<file path="src/rtl/inst_fetch.sv">
// Instruction fetch front end: issues single outstanding word reads at the fetch PC,
// buffers {pc, inst} pairs in a small FIFO for decode, and handles redirects.
module inst_fetch #(
  parameter logic [31:0] RESET_PC   = 32'h0,
  parameter int          FIFO_DEPTH = 2,
  parameter logic [31:0] PC_INCR    = 32'd4
) (
  input  logic        clk,
  input  logic        reset,
  input  logic        redirect,
  input  logic [31:0] redirect_pc,
  input  logic        stall,
  output logic        imem_req,
  output logic [31:0] imem_addr,
  input  logic        imem_rvalid,
  input  logic [31:0] imem_rdata,
  output logic        fetch_valid,
  output logic [31:0] fetch_inst,
  output logic [31:0] fetch_pc
);

  localparam int PTR_W = (FIFO_DEPTH > 2) ? $clog2(FIFO_DEPTH) : 1;
  localparam int CNT_W = $clog2(FIFO_DEPTH + 1);

  typedef enum logic [1:0] {
    S_IDLE,
    S_WAIT,
    S_DRAIN
  } state_t;

  state_t             r_state;
  state_t             w_next_state;
  logic [31:0]        r_fpc;
  logic [31:0]        w_next_fpc;
  logic [CNT_W-1:0]   r_count;
  logic [PTR_W-1:0]   r_wr_ptr;
  logic [PTR_W-1:0]   r_rd_ptr;
  logic [31:0]        r_fifo_pc   [FIFO_DEPTH];
  logic [31:0]        r_fifo_inst [FIFO_DEPTH];

  logic w_outstanding;
  logic w_room;
  logic w_push;
  logic w_pop;

  // Room counts the in-flight read so its response always has a slot.
  assign w_outstanding = (r_state != S_IDLE);
  assign w_room        = (int'(r_count) + int'(w_outstanding)) < FIFO_DEPTH;

  assign imem_req  = (r_state == S_IDLE) & w_room & ~redirect & ~reset;
  assign imem_addr = r_fpc;

  assign w_push = (r_state == S_WAIT) & imem_rvalid & ~redirect;
  assign w_pop  = fetch_valid & ~stall & ~redirect;

  // NOTE: every variable gets a default before the case so no path leaves it unassigned (no latch).
  always_comb begin
    w_next_state = r_state;
    w_next_fpc   = r_fpc;
    case (r_state)
      S_IDLE: begin
        if (redirect) begin
          w_next_fpc = redirect_pc;
        end else if (imem_req) begin
          w_next_state = S_WAIT;
        end
      end
      S_WAIT: begin
        if (redirect) begin
          w_next_fpc   = redirect_pc;
          w_next_state = imem_rvalid ? S_IDLE : S_DRAIN;
        end else if (imem_rvalid) begin
          w_next_fpc   = r_fpc + PC_INCR;
          w_next_state = S_IDLE;
        end
      end
      S_DRAIN: begin
        if (redirect) begin
          w_next_fpc = redirect_pc;
        end
        if (imem_rvalid) begin
          w_next_state = S_IDLE;
        end
      end
      default: w_next_state = S_IDLE;
    endcase
  end

  // NOTE: state registers use non-blocking assignments so every flop samples pre-edge values.
  always_ff @(posedge clk or posedge reset) begin
    if (reset) begin
      r_state <= S_IDLE;
      r_fpc   <= RESET_PC;
    end else begin
      r_state <= w_next_state;
      r_fpc   <= w_next_fpc;
    end
  end

  always_ff @(posedge clk or posedge reset) begin
    if (reset) begin
      r_count  <= '0;
      r_wr_ptr <= '0;
      r_rd_ptr <= '0;
    end else if (redirect) begin
      r_count  <= '0;
      r_wr_ptr <= '0;
      r_rd_ptr <= '0;
    end else begin
      if (w_push) r_wr_ptr <= r_wr_ptr + PTR_W'(1);
      if (w_pop)  r_rd_ptr <= r_rd_ptr + PTR_W'(1);
      case ({w_push, w_pop})
        2'b10:   r_count <= r_count + CNT_W'(1);
        2'b01:   r_count <= r_count - CNT_W'(1);
        default: r_count <= r_count;
      endcase
    end
  end

  // NOTE: the storage array is not reset; the count gates visibility so stale contents never escape.
  always_ff @(posedge clk) begin
    if (w_push) begin
      r_fifo_pc[r_wr_ptr]   <= r_fpc;
      r_fifo_inst[r_wr_ptr] <= imem_rdata;
    end
  end

  assign fetch_valid = (r_count != '0);
  assign fetch_inst  = fetch_valid ? r_fifo_inst[r_rd_ptr] : 32'h0;
  assign fetch_pc    = fetch_valid ? r_fifo_pc[r_rd_ptr]   : 32'h0;

endmodule

</file>
<file path="config.mk">
export PLATFORM = ihp-sg13g2
export DESIGN_NAME = inst_fetch
export DESIGN_NICKNAME = d
export VERILOG_FILES = /design/src/rtl/inst_fetch.sv
export SDC_FILE = /design/constraint.sdc
export NUM_CORES = 1
export LEC_CHECK = 0
export BUFFER_PORTS_ARGS = -buffer_cell sg13g2_buf_4
export CORE_ASPECT_RATIO = 0.7
export CORE_MARGIN = 24
export CORE_UTILIZATION = 40
export DETAILED_ROUTE_END_ITERATION = 16
export PLACE_DENSITY = 0.63
export SLEW_MARGIN = 25
export SYNTH_ARGS = -nofsm -noshare
export SYNTH_HDL_FRONTEND = slang
export SYNTH_SLANG_ARGS = --single-unit
</file>
<file path="constraint.sdc">
create_clock -name clk -period 1.4 [get_ports clk]
set_input_delay 0.14 -clock clk [delete_from_list [all_inputs] [get_ports clk]]
set_output_delay 0.14 -clock clk [all_outputs]
set_load 0.01 [all_outputs]
</file>
<file path="ihp-sg13g2_excerpts/config.mk">
# From ihp-sg13g2/config.mk (excerpt)
# The design's config.mk overrides what is set with ?=.
export DONT_USE_CELLS += \
sg13g2_lgcp_1 \
sg13g2_sighold \
sg13g2_slgcp_1 \
sg13g2_dfrbp_2
export MIN_ROUTING_LAYER    ?= Metal2
export MAX_ROUTING_LAYER    ?= Metal5
</file>
<file path="ihp-sg13g2_excerpts/tech.lef">
# From ihp-sg13g2/lef/sg13g2_tech.lef (excerpt)
LAYER Metal1
  TYPE ROUTING ;
  DIRECTION HORIZONTAL ;
  PITCH 0.42 ;
  WIDTH 0.16 ;
END Metal1
LAYER Metal2
  TYPE ROUTING ;
  DIRECTION VERTICAL ;
  PITCH 0.48 ;
  WIDTH 0.20 ;
END Metal2
LAYER Metal3
  TYPE ROUTING ;
  DIRECTION HORIZONTAL ;
  PITCH 0.42 ;
  WIDTH 0.20 ;
END Metal3
LAYER Metal4
  TYPE ROUTING ;
  DIRECTION VERTICAL ;
  PITCH 0.48 ;
  WIDTH 0.20 ;
END Metal4
LAYER Metal5
  TYPE ROUTING ;
  DIRECTION HORIZONTAL ;
  PITCH 0.42 ;
  WIDTH 0.20 ;
END Metal5
# From ihp-sg13g2/lef/sg13g2_stdcell.lef (excerpt)
SITE CoreSite
  CLASS CORE ;
  SIZE 0.48 BY 3.78 ;
END CoreSite
</file>
<file path="ihp-sg13g2_excerpts/setRC.tcl">
# From ihp-sg13g2/setRC.tcl (excerpt)
# kohm/um and pF/um, for estimates until the routed wires are extracted.
set_layer_rc -layer Metal2 -resistance 2.53519E-03 -capacitance 1.69121E-04
set_layer_rc -layer Metal3 -resistance 1.54329E-03 -capacitance 1.82832E-04
set_layer_rc -layer Metal4 -resistance 6.31424E-04 -capacitance 1.66454E-04
set_layer_rc -layer Metal5 -resistance 6.84051E-04 -capacitance 8.57431E-05
set_wire_rc -signal -resistance 2.07259E-03 -capacitance 1.73072E-04
set_wire_rc -clock -resistance 2.48603E-03 -capacitance 1.44812E-04
</file>
<file path="ihp-sg13g2_excerpts/cells.lib">
/* Excerpt of the cell library that the flow read, with its values unchanged. Cells: for some kinds
   of gate, the type with the most instances after synthesis (run 1). It also covers part of the
   worst setup path after layout (run 1). Some of that path's arcs have their delay table, with only
   the index points near the path's slews and loads. Everything else is left out. */
/* ihp-sg13g2/lib/sg13g2_stdcell_typ_1p20V_25C.lib */
library (sg13g2_stdcell_typ_1p20V_25C) {
  delay_model : table_lookup;
  capacitive_load_unit (1,pf);
  leakage_power_unit : "1pW";
  time_unit : "1ns";
  voltage_unit : "1V";
  nom_temperature : 25;
  nom_voltage : 1.2;
  operating_conditions (sg13g2_stdcell_typ_1p20V_25C) {
    process : 1;
    temperature : 25;
    voltage : 1.2;
  }
  lu_table_template (TIMING_DELAY_7x7ds1) {
    variable_1 : input_net_transition;
    variable_2 : total_output_net_capacitance;
  }
  cell (sg13g2_a21oi_2) {
    area : 14.5152;
    pin (Y) {
      direction : "output";
      function : "!((A1*A2)+B1)";
      timing () {
        related_pin : "A2";
        timing_sense : negative_unate;
        timing_type : combinational;
        cell_rise (TIMING_DELAY_7x7ds1) {
          index_1 ("0.0186, 0.0966");
          index_2 ("0.001, 0.0468");
          values ( \
            "0.0509954, 0.185723", \
            "0.0785486, 0.218856" \
          );
        }
      }
    }
    pin (A1) {
      direction : "input";
      capacitance : 0.00581304;
    }
    pin (A2) {
      direction : "input";
      capacitance : 0.00608028;
    }
    pin (B1) {
      direction : "input";
      capacitance : 0.00564011;
    }
  }
  cell (sg13g2_buf_2) {
    area : 9.072;
    pin (X) {
      direction : "output";
      function : "A";
      timing () {
        related_pin : "A";
        timing_sense : positive_unate;
        timing_type : combinational;
        cell_fall (TIMING_DELAY_7x7ds1) {
          index_1 ("0.0186, 0.0966");
          index_2 ("0.001, 0.0468, 0.078");
          values ( \
            "0.0610477, 0.122568, 0.157706", \
            "0.0973287, 0.160149, 0.195372" \
          );
        }
      }
    }
    pin (A) {
      direction : "input";
      capacitance : 0.00261926;
    }
  }
  cell (sg13g2_buf_4) {
    area : 14.5152;
    pin (X) {
      direction : "output";
      function : "A";
      timing () {
        related_pin : "A";
        timing_sense : positive_unate;
        timing_type : combinational;
        cell_rise (TIMING_DELAY_7x7ds1) {
          index_1 ("0.0186, 0.0966");
          index_2 ("0.001, 0.0936, 0.156");
          values ( \
            "0.0708627, 0.146472, 0.190494", \
            "0.112562, 0.189354, 0.233147" \
          );
        }
        cell_fall (TIMING_DELAY_7x7ds1) {
          index_1 ("0.0186, 0.0966");
          index_2 ("0.001, 0.0936");
          values ( \
            "0.0624446, 0.126646", \
            "0.0998451, 0.165055" \
          );
        }
      }
    }
    pin (A) {
      direction : "input";
      capacitance : 0.00370215;
    }
  }
  cell (sg13g2_buf_8) {
    area : 23.5872;
    pin (X) {
      direction : "output";
      function : "A";
      timing () {
        related_pin : "A";
        timing_sense : positive_unate;
        timing_type : combinational;
        cell_fall (TIMING_DELAY_7x7ds1) {
          index_1 ("0.0186, 0.0966");
          index_2 ("0.001, 0.1872");
          values ( \
            "0.0630408, 0.128584", \
            "0.100198, 0.166951" \
          );
        }
      }
    }
    pin (A) {
      direction : "input";
      capacitance : 0.00856578;
    }
  }
  cell (sg13g2_dfrbpq_1) {
    area : 48.9888;
    cell_leakage_power : 510.516;
    pin (Q) {
      direction : "output";
      function : "IQ";
    }
    pin (CLK) {
      direction : "input";
      capacitance : 0.00276968;
    }
    pin (D) {
      direction : "input";
      capacitance : 0.00141962;
    }
    pin (RESET_B) {
      direction : "input";
      capacitance : 0.00508666;
    }
    ff (IQ,IQN) {
      clear : "RESET_B'";
      clocked_on : "CLK";
      next_state : "D";
    }
  }
  cell (sg13g2_dfrbpq_2) {
    area : 50.8032;
    pin (Q) {
      direction : "output";
      function : "IQ";
      timing () {
        related_pin : "CLK";
        timing_sense : non_unate;
        timing_type : rising_edge;
        cell_fall (TIMING_DELAY_7x7ds1) {
          index_1 ("0.0186, 0.0966");
          index_2 ("0.001, 0.0468");
          values ( \
            "0.166796, 0.229169", \
            "0.204373, 0.266674" \
          );
        }
      }
    }
    pin (CLK) {
      direction : "input";
      capacitance : 0.00277906;
    }
    pin (D) {
      direction : "input";
      capacitance : 0.00142328;
    }
    pin (RESET_B) {
      direction : "input";
      capacitance : 0.00513072;
    }
    ff (IQ,IQN) {
      clear : "RESET_B'";
      clocked_on : "CLK";
      next_state : "D";
    }
  }
  cell (sg13g2_mux2_1) {
    area : 18.144;
    cell_leakage_power : 246.339;
    pin (X) {
      direction : "output";
      function : "(!S*A0)+(S*A1)";
    }
    pin (A0) {
      direction : "input";
      capacitance : 0.00278055;
    }
    pin (A1) {
      direction : "input";
      capacitance : 0.00288461;
    }
    pin (S) {
      direction : "input";
      capacitance : 0.00505031;
    }
  }
  cell (sg13g2_nand2_1) {
    area : 7.2576;
    cell_leakage_power : 81.2456;
    pin (Y) {
      direction : "output";
      function : "!(A*B)";
    }
    pin (A) {
      direction : "input";
      capacitance : 0.00288593;
    }
    pin (B) {
      direction : "input";
      capacitance : 0.00297812;
    }
  }
  cell (sg13g2_nand2b_1) {
    area : 9.072;
    pin (Y) {
      direction : "output";
      function : "!(!A_N*B)";
      timing () {
        related_pin : "A_N";
        timing_sense : positive_unate;
        timing_type : combinational;
        cell_fall (TIMING_DELAY_7x7ds1) {
          index_1 ("0.0186, 0.0966");
          index_2 ("0.001, 0.0234");
          values ( \
            "0.0626503, 0.158686", \
            "0.0948581, 0.191487" \
          );
        }
      }
    }
    pin (A_N) {
      direction : "input";
      capacitance : 0.00224218;
    }
    pin (B) {
      direction : "input";
      capacitance : 0.00302537;
    }
  }
}
</file>
Word-level counts from Yosys, hierarchy flattened
Memories as Yosys holds them, arrays and structs flattened. Index checks and enable logic that the tools add are counted.

Bitwise operators: 10. Magnitude comparators: 1. Multiplexer cells: 20. $add $sub $neg: 6. Reduce and logical (&&, ||, !) cells: 10. Eq/ne operators: 8.

Operator list (number): 32-bit 2-to-1 mux (5); 32-bit case mux with 2 select lines (1); 32-bit by 3-bit adder with 32-bit output, second input constant (1); 2-bit 2-to-1 mux (6); 2-bit nonzero test (5); 1-bit AND (7); 1-bit 2-to-1 mux (6); 2-bit case mux with 3 select lines (1); 2-bit by 1-bit == test with 1-bit output, second input constant (2); 2-bit == test, second input constant (2); 2-bit inequality test, second input constant (2); 2-bit case mux with 2 select lines (1); 2-bit by 1-bit adder with 3-bit output (1); 3-bit by 2-bit < comparator with 1-bit output, second input constant (1); 3-bit inequality test, second input constant (1); 1-bit inverter (3); 3-bit AND reduction (1); 3-bit nonzero test (1); 1-bit adder, second input constant (2); 2-bit by 1-bit adder with 2-bit output, second input constant (1); 2-bit logical NOT (1); 2-bit by 1-bit inequality test with 1-bit output, second input constant (1); 2-bit AND reduction (1); 2-bit OR reduction (1); 2-bit by 1-bit subtractor with 2-bit output, second input constant (1).

Bits of input ports: 69. Register bits: 38. Memory bits (writable): 128. Memories: 2.

Memory list: r_fifo_inst (words 2, bits a word 32, read ports 1, clocked after memory_dff 0, write ports 1, RTL line 39) `logic [31:0] r_fifo_inst [FIFO_DEPTH];`; r_fifo_pc (words 2, bits a word 32, read ports 1, clocked after memory_dff 0, write ports 1, RTL line 38) `logic [31:0] r_fifo_pc [FIFO_DEPTH];`.

Depth between registers and ports, before layout
Gate-level depths: netlist (run 1).

Depth in word-level cells: 9. Depth in mapped cells: 9. Gate-level depth less buffers: 5.

Worst setup path before layout (run 1)
No wires, ideal clock.

Path kind: flip-flop to flip-flop. From: register r_fpc[2] (netlist: imem_addr[2]). To: register r_fpc[21] (netlist: imem_addr[21]). Data arrival time: 1.138 ns. Path slack: 0.125 ns. Required time: 1.262 ns. Cell stages (with the launch flop): 8. Cells stage by stage: dfrbpq_1 -> buf_8 -> nand3_1 -> nor4_2 -> and3_1 -> buf_8 -> nand3_1 -> a221oi_1.

Word-level cells in the longest chain between the ends: 4.

Ends and longest elaborated chain: from (decl) (RTL line 33) `logic [31:0] r_fpc;`; from (signal assigned) (RTL line 96) `r_fpc <= w_next_fpc;`; 32-bit by 3-bit adder with 32-bit output (RTL line 73) `w_next_fpc = r_fpc + PC_INCR;`; 32-bit 2-to-1 mux (RTL line 72) `end else if (imem_rvalid) begin`; 32-bit 2-to-1 mux (RTL line 69) `if (redirect) begin`; 32-bit case mux with 2 select lines (RTL line 60) `case (r_state)`.

Every way passes these cells. The select of a mux whose other input is x is not followed. A chain may end at the register's enable or synchronous reset.

Final worst setup path (run 1)
From: register r_rd_ptr. To: output fetch_inst[14].

Word-level cells in the longest chain between the ends: 2.

Ends and longest elaborated chain: from (decl) (RTL line 37) `logic [PTR_W-1:0] r_rd_ptr;`; from (signal assigned) (RTL line 111) `if (w_pop) r_rd_ptr <= r_rd_ptr + PTR_W'(1);`; memory 2 x 32 bit; 32-bit 2-to-1 mux (RTL line 129) `assign fetch_inst = fetch_valid ? r_fifo_inst[r_rd_ptr] : 32'h0;`; to (decl) (RTL line 18) `output logic [31:0] fetch_inst,`.

Every way passes these cells.

Cells and area after synthesis (run 1), for the excerpt's cell types
Cells by type: dfrbpq_1 (number 166, total area 8132.1 um^2); mux2_1 (number 114, total area 2068.4 um^2); nand2_1 (number 93, total area 675.0 um^2); nand2b_1 (number 68, total area 616.9 um^2); buf_2 (number 16, total area 145.2 um^2); buf_4 (number 9, total area 130.6 um^2); buf_8 (number 3, total area 70.8 um^2); types not in the excerpt (24) (number 334, total area 3064.1 um^2); total (number 803, total area 14903.1 um^2).

Cell delays on the worst setup path of the routed design (run 1)
Loads are pin plus wire capacitance. Wire resistance can move a delay away from a plain table lookup.

Path kind: flip-flop to output port. Launch clock arrival: 0.3711 ns.

Arc by arc: dfrbpq_2 (arc CLK -> Q, edges rise -> fall, wire delay to the input 0.0000 ns, input transition 0.0284 ns, load capacitance 0.0198 pF, arc delay 0.1970 ns, arrival at the output 0.5681 ns); buf_8 (arc A -> X, edges fall -> fall, wire delay to the input 0.0001 ns, input transition 0.0429 ns, load capacitance 0.0415 pF, arc delay 0.0886 ns, arrival at the output 0.6568 ns); buf_4 (arc A -> X, edges fall -> fall, wire delay to the input 0.0011 ns, input transition 0.0307 ns, load capacitance 0.0438 pF, arc delay 0.0970 ns, arrival at the output 0.7549 ns); buf_2 (arc A -> X, edges fall -> fall, wire delay to the input 0.0014 ns, input transition 0.0471 ns, load capacitance 0.0213 pF, arc delay 0.1017 ns, arrival at the output 0.8581 ns); nand2b_1 (arc A_N -> Y, edges fall -> fall, wire delay to the input 0.0002 ns, input transition 0.0449 ns, load capacitance 0.0100 pF, arc delay 0.1123 ns, arrival at the output 0.9705 ns); a21oi_2 (arc A2 -> Y, edges fall -> rise, wire delay to the input 0.0002 ns, input transition 0.0715 ns, load capacitance 0.0110 pF, arc delay 0.0999 ns, arrival at the output 1.0706 ns); buf_4 (arc A -> X, edges rise -> rise, wire delay to the input 0.0002 ns, input transition 0.0741 ns, load capacitance 0.0152 pF, arc delay 0.1122 ns, arrival at the output 1.1830 ns).

Data arrival time: 1.1832 ns. Required time: 1.2600 ns. Path slack: 0.0768 ns.

==> summary.md, run 1 <==
| Metric | Value |
|---|---|
| Lkg Pwr | ~1100 nW |
| Sw frac | 18.3% |
| Post-route DRC | 0 |
| CTS Buf Count | 49 |
| Core area | 36,600 um^2 |
| Post-CTS Setup Inserts | 0 |
| Synthesized area | 14,900 um^2 |
| CP required | 1260 ps |
| Max-slew violations | 0 |
| Largest net degree at the start of global routing | 17 |
| Setup Viol. Count Final | 0 |
| Nets | 1,331 |
| Mux share of post-synthesis cell area | between 10% and 20% |
| Top-count cell post-synth | dfrbpq_1 |
| Synthesized netlist cell count | 803 |
| Hold Path Class | in -> reg |
| Sink Count | between 150 and 200 |
| Commonest cells post-synth | 166 x dfrbpq_1, 114 x mux2_1, 93 x nand2_1 |
| Ys Warns | 1 |
| Count of final hold-check violations | 0 |
| Wire per inst | 27.1 um |
| Register area share after synthesis | approximately 55% |
| Max cap viols | 0 |
| CTS tree | done |
| Initial DRC count | between 200 and 300 |
| Clk slew on worst S/H paths | 30 ps |
| Crit path launch type | flip-flop |
| Port bufs | 166 |
| Die ar. | 58,400 um^2 |
| Share of the synthesized area in the top cell type | roughly 55% |
| DP HPWL | 26,600 um |
| Area Overhead vs Synth | 42.7% |
| RSZ-0062 raised after global routing | true |
| Routed vias/inst | roughly 5.4 |
| Pre-antenna DRT Iters | 4 |
| Slew headroom | 89.1% |
| N_diodes | 0 |
| Synthesized flop and latch total | around 170 |
| Height of the die | 209 um |
| Post-synthesis simple-gate area fraction | about 15% |
| Vias after detailed routing | 6,875 |
| Total power per unit cell area | just over 700 nW/um^2 |
| Row count | 42 |
| Clock buffer depth | 3 |
| Antenna viol nets, final | 0 |
| Synth top area cells | dfrbpq_1 55%, mux2_1 14%, a21oi_1 4.9% |
| Netlist cell types | 31 |
| Comb power frac | 12.4% |
| Gr usage total | approximately 8% |
| CP arrival | 1180 ps |
| Max-fanout violation count | 1 |
| Post-synthesis xor/xnor area fraction | 0.292% |
| Initial antenna violation count | 0 |
| Violated checks | fanout limit |
| Worst-margin pin slew | approximately 270 ps |
| Fmax | 0.756 GHz |
| Number of H-tree levels | 5 |
| Clock latency on the worst-skew pair | 370 ps |
| Area leader, netlist | dfrbpq_1 |
| IR drop worst, VDD | 8410 uV |
| CP endpoint kind | output port |
| Pint | around 12 mW |
| Status | complete, but fails checks |
| Worst Setup Path Type | reg -> out |
| GRT overflow | 0 |
| CTS root buffer | buf_8 |
| Vias in the first global route | 7,541 |
| Die Width | around 280 um |
| Share of total power in the clock network | 32.6% |
| Sw Pwr | 2.79 mW |
| Tap cells | 0 |
| Primary FF master, synth | dfrbpq_1 |
| Fill cells | 1,892 |
| Setup TNS | 0 ps |
| Post-route minimum period | 1320 ps |
| GPL Wtd Cong | 0.555 |
| Hold slack | 26.4 ps |
| Worst-path maximum fanout | 8 |
| Final Skew | 8.61 ps |
| Average size of a mapped cell | ~19 um^2 |
| Reg power frac | 55.0% |
| Compound-Gate Fraction of Synth Area | 10.3% |
| Tcrit/Tclk final | between 90% and 100% |
| WL final | 34,300 um |
| Combinational family with the most area after synthesis | simple AND/OR/NAND/NOR gates |
| Layout cell share with drive strength beyond 1 | 22.0% |
| Global-route wire length before repair | 53,000 um |
| Boundary pin count | 167 |
| Starting Density | 40.7% |
what timing repair did:
| action | 4_1_cts | 5_1_grt |
|---|---|---|
| gates resized for setup | 15 | 33 |
| setup endpoints to repair | 47 | 84 |
| hold endpoints to repair | 87 | 0 |
| hold buffers | 55 | 0 |
layout make-up:
cell class                 instances  area (um^2)  share of cell area (%)
tie                              128          929                    4.37
timing repair buffer             353         4510                    21.2
clock buffer                      49         1500                    7.07
sequential                       166         8130                    38.2
inverter                          25          136                   0.640
clock inverter                     6         32.7                   0.154
multi-input combinational        539         6030                    28.3
power groups by stage:
stage	Clock (mW)	Sequential [mW]	Combinational, mW
3_5_place_dp	0	8.46	1.76
6_report	4.97	8.39	1.89
5_1_grt	5.26	8.50	2.11
3_3_place_gp	0	8.44	1.73
4_1_cts	5.04	8.41	1.88
2_1_floorplan	0	8.36	1.11
cell usage in the layout (no fill, tap or decap), drive strengths merged, types with 2 or more instances in the layout:
| master | netlist | layout |
|---|---|---|
| a22oi | 11 | 11 |
| nor2 | 28 | 28 |
| dlygate4sd3 | 0 | 55 |
| mux2 | 114 | 114 |
| a21oi | 81 | 81 |
| nand2 | 93 | 93 |
| tiehi | 1 | 128 |
| nand2b | 68 | 68 |
| and4 | 7 | 7 |
| nor3 | 12 | 12 |
| nand3 | 16 | 16 |
| buf | 72 | 347 |
| nand3b | 3 | 3 |
| nor2b | 4 | 4 |
| a21o | 6 | 6 |
| dfrbpq | 166 | 166 |
| nand4 | 10 | 10 |
| o21ai | 48 | 48 |
| inv | 25 | 31 |
| xnor2 | 2 | 2 |
| a221oi | 12 | 12 |
| nor4 | 8 | 8 |
| and2 | 4 | 4 |
| and3 | 8 | 8 |
| or2 | 2 | 2 |
final timing paths:
kind | start | endpoint | slack, ps | depth (start not counted)
worst max register to register | imem_addr[9] | imem_addr[27] | 90 | 6
min in group asynchronous | reset | imem_addr[27] | 250 | 3
max in group asynchronous | reset | imem_addr[4] | 1030 | 3
worst min register to register | r_fifo_pc[1][23] | r_fifo_pc[1][23] | 280 | 2
worst max-delay path | r_rd_ptr | fetch_inst[14] | 80 | 6
worst min-delay path | redirect_pc[11] | imem_addr[11] | 30 | 3
metal layers:
metal / vias up / routed length [um] / GRT usage [%]
Metal4: 0 / 360 / 0
Metal3: 75 / 16600 / 14.0
Metal1: 3701 / - / -
Metal2: 3099 / 17300 / 17.6
Metal5: - / 0 / 0
state kept, by name (all words and copies together), names as in the netlist:
signal and count:
imem_addr 32, r_wr_ptr 1, r_fifo_pc 64, r_fifo_inst 64
r_state 2, r_count 2, r_rd_ptr 1
metrics by stage:
stage | power [mW] | instances | utilization, % | worst slack, ps | instance area (um^2)
final | 15.3 | 1266 | 58.2 | 76.8 | 21300
after global routing | 15.9 | 1266 | 58.2 | -24.9 | 21300
after CTS | 15.3 | 1266 | 57.8 | -24.8 | 21100
after detailed placement | 10.2 | 1156 | 51.0 | 105 | 18700
after global placement | 10.2 | 1156 | 51.0 | 131 | 18700
after floorplan | 9.47 | 930 | - | 125 | 15800
cells by family (layout without fill, tap and decap cells):
kind of cell    Yosys count  after routing
flops                   166            166
simple gates            264            264
compound gates          158            158
xor+xnor                  3              3
other cells               1            128
buf+inv                  97            433
mux                     114            114
worst max-delay path, cell delays in order (launching register included):
cell	delay (ps)
dfrbpq_2	200
buf_8	90
buf_4	100
buf_2	100
nand2b_1	110
a21oi_2	100
buf_4	110
No activity file was read; power rests on OpenSTA's default activity.
==> run 2, diff against run 1 <==
--- a/config.mk
+++ b/config.mk
@@ -8,9 +8,9 @@
 export BUFFER_PORTS_ARGS = -buffer_cell sg13g2_buf_4
 export CORE_ASPECT_RATIO = 0.7
 export CORE_MARGIN = 24
-export CORE_UTILIZATION = 40
+export CORE_UTILIZATION = 24
 export DETAILED_ROUTE_END_ITERATION = 16
-export PLACE_DENSITY = 0.63
+export PLACE_DENSITY = 0.42
 export SLEW_MARGIN = 25
 export SYNTH_ARGS = -nofsm -noshare
 export SYNTH_HDL_FRONTEND = slang
==> run 2 against run 1 <==
The run still ends with fanout limit unresolved. Critical endpoint is now imem_addr[30]. Critical path depth is the same. Core utilization shrank 23 points. Sequential power is essentially flat. Total power grew 13%. Register-to-register slack lost 30 ps. Critical path type is now reg -> reg. First-iteration DRC count grew 4.6%. Clock power grew 41%. Largest cell class unchanged. Worst setup slack lost 21 ps.
==> summary.md, run 2 (synthesis results as in run 1) <==
| Metric | Value |
|---|---|
| Final Util | 35.2% |
| FF-to-FF setup slack | approximately 56 ps |
| Die Width | 346 um |
| Hold Path Class | in -> reg |
| Status | complete, but fails checks |
| Hold endpoint | imem_addr[0] |
| Core area | around 60,000 um^2 |
| R2r worst-path depth | 6 |
| Most common cell after layout, fill and taps aside | buf_4 |
| Area after DPL | 18,800 um^2 |
| Vias after detailed routing | 6,629 |
| Pre-CTS WS | 27.8 ps |
| Violated checks | fanout limit |
| Worst-path maximum fanout | 5 |
| Global-route wire length before repair | between 50,000 and 60,000 um |
| DP HPWL | 30,000 um |
| Max-slew violations | 0 |
| Routed vias/inst | 5.37 |
| Number of H-tree levels | 5 |
| CP required | 1530 ps |
| Placed insts | 1,164 |
| Wire per inst | 30.6 um |
| GPL Wtd Cong | ~0.53 |
| Largest net degree at the start of global routing | 17 |
| Post-layout instance area | 21,400 um^2 |
| CTS root buffer | buf_16 |
| Gr usage total | 5.61% |
| IR drop worst, VDD | 14,700 uV |
| CTS Buf Count | 49 |
| Post-route minimum period | approximately 1300 ps |
| Tcrit/Tclk final | 96.0% |
| GRT overflow | 0 |
| Die ar. | 88,700 um^2 |
| Port bufs | about 170 |
| Worst-margin pin slew | 341 ps |
| Initial antenna violation count | 0 |
| Max cap viols | 0 |
| R2R Path End | imem_addr[30] |
| Final Skew | between 4 and 5 ps |
| Worst Setup Path Type | reg -> reg |
| Nets | 1,299 |
| Pre-antenna DRT Iters | 4 |
| Starting Density | ~25% |
| Worst hold path cell count | 2 |
| Hold slack | approximately 42 ps |
| Boundary pin count | 167 |
| Slew headroom | 86.4% |
| Crit path launch type | flip-flop |
| Most frequent cells in the layout | 181 x buf_4, 165 x dfrbpq_1, 128 x tiehi |
| Initial DRC count | approximately 270 |
| Area of the multi-input gates | 6030 um^2 |
| Antenna viol nets, final | 0 |
| Fin worst setup slack | 55.9 ps |
| Worst r2r src | imem_addr[17] |
| Cell Count, Final, Fillers Out | 1,234 |
| Sink Count | 166 |
| CTS tree | done |
| Clock latency on the worst-skew pair | 290 ps |
| Area Overhead vs Synth | 43.3% |
| Clk slew on worst S/H paths | 20 ps |
| Clock buffer depth | 3 |
| Tap cells | 0 |
| Layout cell share with drive strength beyond 1 | 22.6% |
| FF/Latch Area | approximately 8100 um^2 |
| Row count | 54 |
| N_diodes | 0 |
| Fmax | 0.744 GHz |
| Count of final hold-check violations | 0 |
| Vias in the first global route | between 7k and 8k |
| CP endpoint kind | flip-flop |
| Total power per unit cell area | 808 nW/um^2 |
| WL final | 37,700 um |
| Max-fanout violation count | 1 |
| Setup Viol. Count Final | 0 |
| Post-route DRC | 0 |
| Worst hold start | redirect_pc[0] |
| Height of the die | 256 um |
| RSZ-0062 raised after global routing | true |
| Lkg Pwr | between 2000 and 3000 nW |
| Fill cells | 3,891 |
| CP arrival | 1480 ps |
[run 2: cell types whose count changed in the layout (fill, tap and decap cells not counted)]
| cell | delta |
|---|---|
| buf_1 | +12 |
| buf_16 | +33 |
| buf_2 | +1 |
| buf_4 | -1 |
| buf_8 | -34 |
| dlygate4sd3_1 | -43 |
| nor3_1 | -1 |
| nor3_2 | +1 |
[run 2: cell type report]
type,count,area share (%)
clock inverters,6,0.153
tie cells,128,4.35
flip-flops and latches,166,38.1
clock buffers,49,10.4
multi-input cells,539,28.2
repair buffers,321,18.1
inverters,25,0.637
[run 2: worst max-delay path by stage]
stage	from	endpoint	slack, ps	depth (start not counted)
4_1_cts	r_count[1]	fetch_inst[26]	3	6
5_1_grt	r_count[1]	fetch_inst[6]	-40	6
6_report	imem_addr[17]	imem_addr[30]	60	6
3_5_place_dp	imem_rvalid	r_fifo_inst[0][20]	30	7
2_1_floorplan	imem_addr[2]	imem_addr[21]	120	7
3_3_place_gp	imem_rvalid	r_fifo_inst[0][15]	40	7
[run 2: power by group]
group	switching, mW	internal [mW]
sequential	0.405	7.99
clock	1.94	5.08
combinational	0.803	1.03
total	3.15	14.1
[run 2: metrics by stage]
step | power (mW) | setup TNS (ps)
5_1_grt | 17.9 | -411
6_report | 17.2 | 0
2_1_floorplan | 9.47 | 0
3_3_place_gp | 10.3 | 0
3_5_place_dp | 10.3 | 0
4_1_cts | 17.4 | 0
[run 2: critical path: stages (launching register included)]
cell and delay, ps:
dfrbpq_1 170, and4_1 210, nand4_1 130, buf_1 140, nor4_1 290, nor3_1 100, nor4_1 140
[run 2: layer usage]
| metal | routed length [um] | track usage [%] | up-vias |
|---|---|---|---|
| Metal2 | 18600 | 12.2 | 2928 |
| Metal4 | 269 | 0 | 4 |
| Metal5 | 10 | 0 | - |
| Metal1 | - | - | 3644 |
| Metal3 | 18800 | 10.4 | 53 |
[run 2: timing repair]
| action | 4_1_cts | 5_1_grt |
|---|---|---|
| setup endpoints to repair | 42 | 62 |
| hold endpoints to repair | 15 | 1 |
| pin swaps | 0 | 3 |
| resized for setup | 6 | 24 |
| hold buffers | 11 | 1 |
| setup buffers | 1 | 2 |
==> run 3, diff against run 2 <==
--- a/config.mk
+++ b/config.mk
@@ -5,7 +5,7 @@
 export SDC_FILE = /design/constraint.sdc
 export NUM_CORES = 1
 export LEC_CHECK = 0
-export BUFFER_PORTS_ARGS = -buffer_cell sg13g2_buf_4
+export BUFFER_PORTS_ARGS = -buffer_cell sg13g2_buf_2
 export CORE_ASPECT_RATIO = 0.7
 export CORE_MARGIN = 24
 export CORE_UTILIZATION = 24
==> run 3 against run 2 <==
Sequential power barely moved. Non-clock buffer count rose by 21. Register-to-register slack barely moved. The run still ends with fanout limit unresolved. Largest cell class unchanged. Hold slack improved by 2.5 ps. Sequential share of layout area rose by 0.76 points. Critical endpoint is now imem_addr[28].
==> summary.md, run 3 (synthesis results as in run 1) <==
| Metric | Value |
|---|---|
| Die Width | between 300 and 400 um |
| Fmax | 0.737 GHz |
| Clk slew on worst S/H paths | 20 ps |
| Boundary pin count | between 150 and 200 |
| Status | complete, but fails checks |
| Nets | 1,320 |
| Number of H-tree levels | 5 |
| Row count | 54 |
| Slew headroom | 89.5% |
| Setup Viol. Count Final | 0 |
| Fill cells | 3,934 |
| Wire per inst | 30.5 um |
| Tcrit/Tclk final | 96.9% |
| Most frequent cells in the layout | 192 x buf_2, 164 x dfrbpq_1, 128 x tiehi |
| Area after DPL | about 18,000 um^2 |
| Max-slew violations | 0 |
| Lkg Pwr | 2630 nW |
| Layout cell share with drive strength beyond 1 | 22.5% |
| Vias after detailed routing | 6,712 |
| Clock latency on the worst-skew pair | 310 ps |
| Port bufs | between 150 and 200 |
| GPL Wtd Cong | 0.529 |
| Violated checks | fanout limit |
| Worst-margin pin slew | 264 ps |
| Vias in the first global route | 7,293 |
| CP required | 1530 ps |
| CTS Buf Count | 49 |
| Clock buffer depth | 3 |
| DP HPWL | 30,100 um |
| Starting Density | 24.5% |
| Hold Path Class | in -> reg |
| Area of the multi-input gates | 6030 um^2 |
| FF/Latch Area | between 8000 and 9000 um^2 |
| Area Overhead vs Synth | 40.5% |
| CTS root buffer | buf_16 |
| Crit path launch type | flip-flop |
| Count of final hold-check violations | 0 |
| Pre-antenna DRT Iters | 4 |
| WL final | 38,300 um |
| Total power per unit cell area | 819 nW/um^2 |
| Global-route wire length before repair | 55,800 um |
| Post-layout instance area | approximately 21,000 um^2 |
| Core area | a little over 60,000 um^2 |
| CTS tree | done |
| CP endpoint kind | flip-flop |
| Setup TNS | 0 ps |
| Height of the die | 256 um |
| GRT overflow | 0 |
| Gr usage total | 5.64% |
| Hold slack | 44.2 ps |
| IR drop worst, VDD | 7590 uV |
| Power, Total | between 15 and 20 mW |
| Final Util | about a third |
| Initial DRC count | 260 |
| Worst-path maximum fanout | 5 |
| Most common cell after layout, fill and taps aside | buf_2 |
| Worst Setup Path Type | reg -> reg |
| Initial antenna violation count | 0 |
| Final Skew | 24.1 ps |
| Post-route minimum period | around 1400 ps |
| Antenna viol nets, final | 0 |
| Max-fanout violation count | 1 |
| Die ar. | between 80,000 and 90,000 um^2 |
| RSZ-0062 raised after global routing | true |
| Routed vias/inst | around 5.3 |
| Max cap viols | 0 |
| N_diodes | 0 |
| Post-route DRC | 0 |
| CP arrival | 1480 ps |
| Sink Count | 166 |
| Largest net degree at the start of global routing | 17 |
| Tap cells | 0 |
run 3: per-stage QoR:
stage / std cells / worst slack [ps]
floorplan: 930 / 125
global placement: 1163 / 18.0
detailed placement: 1163 / 57.3
CTS: 1222 / 19.8
global route: 1255 / -30.1
finish: 1255 / 44.0
run 3: path summary, 6_finish.rpt:
kind / from / to / slack, ps / depth (start not counted)
setup reg to reg: imem_addr[21] / imem_addr[28] / 40 / 6
max in group asynchronous: reset / imem_addr[7] / 850 / 3
hold reg to reg: r_fifo_pc[1][3] / r_fifo_pc[1][3] / 280 / 2
hold / removal: redirect_pc[1] / imem_addr[1] / 40 / 2
setup / recovery: imem_addr[21] / imem_addr[28] / 40 / 6
min in group asynchronous: reset / imem_addr[9] / 260 / 2
run 3: timing repair:
| action | 4_1_cts | 5_1_grt |
|---|---|---|
| hold endpoints to repair | 5 | 60 |
| hold buffers | 4 | 30 |
| resized for setup | 5 | 12 |
| endpoints found under the setup margin | 53 | 40 |
| pin swaps | 0 | 3 |
| setup buffers | 0 | 3 |
run 3: report_power, final:
part           total [mW]  switching [mW]  internal (mW)
Combinational        1.75           0.793          0.957
Clock                7.00            1.92           5.08
Sequential           8.40           0.408           7.99
run 3: final cells by class:
type                       count  share of cell area [%]
sequential                   166                    38.8
multi-input combinational    539                    28.8
timing repair buffer         342                    16.5
clock buffer                  49                    10.6
tie                          128                    4.44
inverter                      25                   0.650
clock inverter                 6                   0.156
run 3: critical path, cell delays in order (launching register included):
cell	delay, ps
dfrbpq_1	170
and4_1	220
nand4_1	230
buf_1	180
nor3_2	140
a221oi_1	100
a221oi_1	140
run 3: routing by layer:
layer	track usage [%]	wire length, um	vias up	share of wire [%]
Metal1	-	-	3684	-
Metal5	0	0	-	0
Metal2	12.0	18800	2988	49
Metal3	10.6	19200	40	50
Metal4	0	216	0	0.56
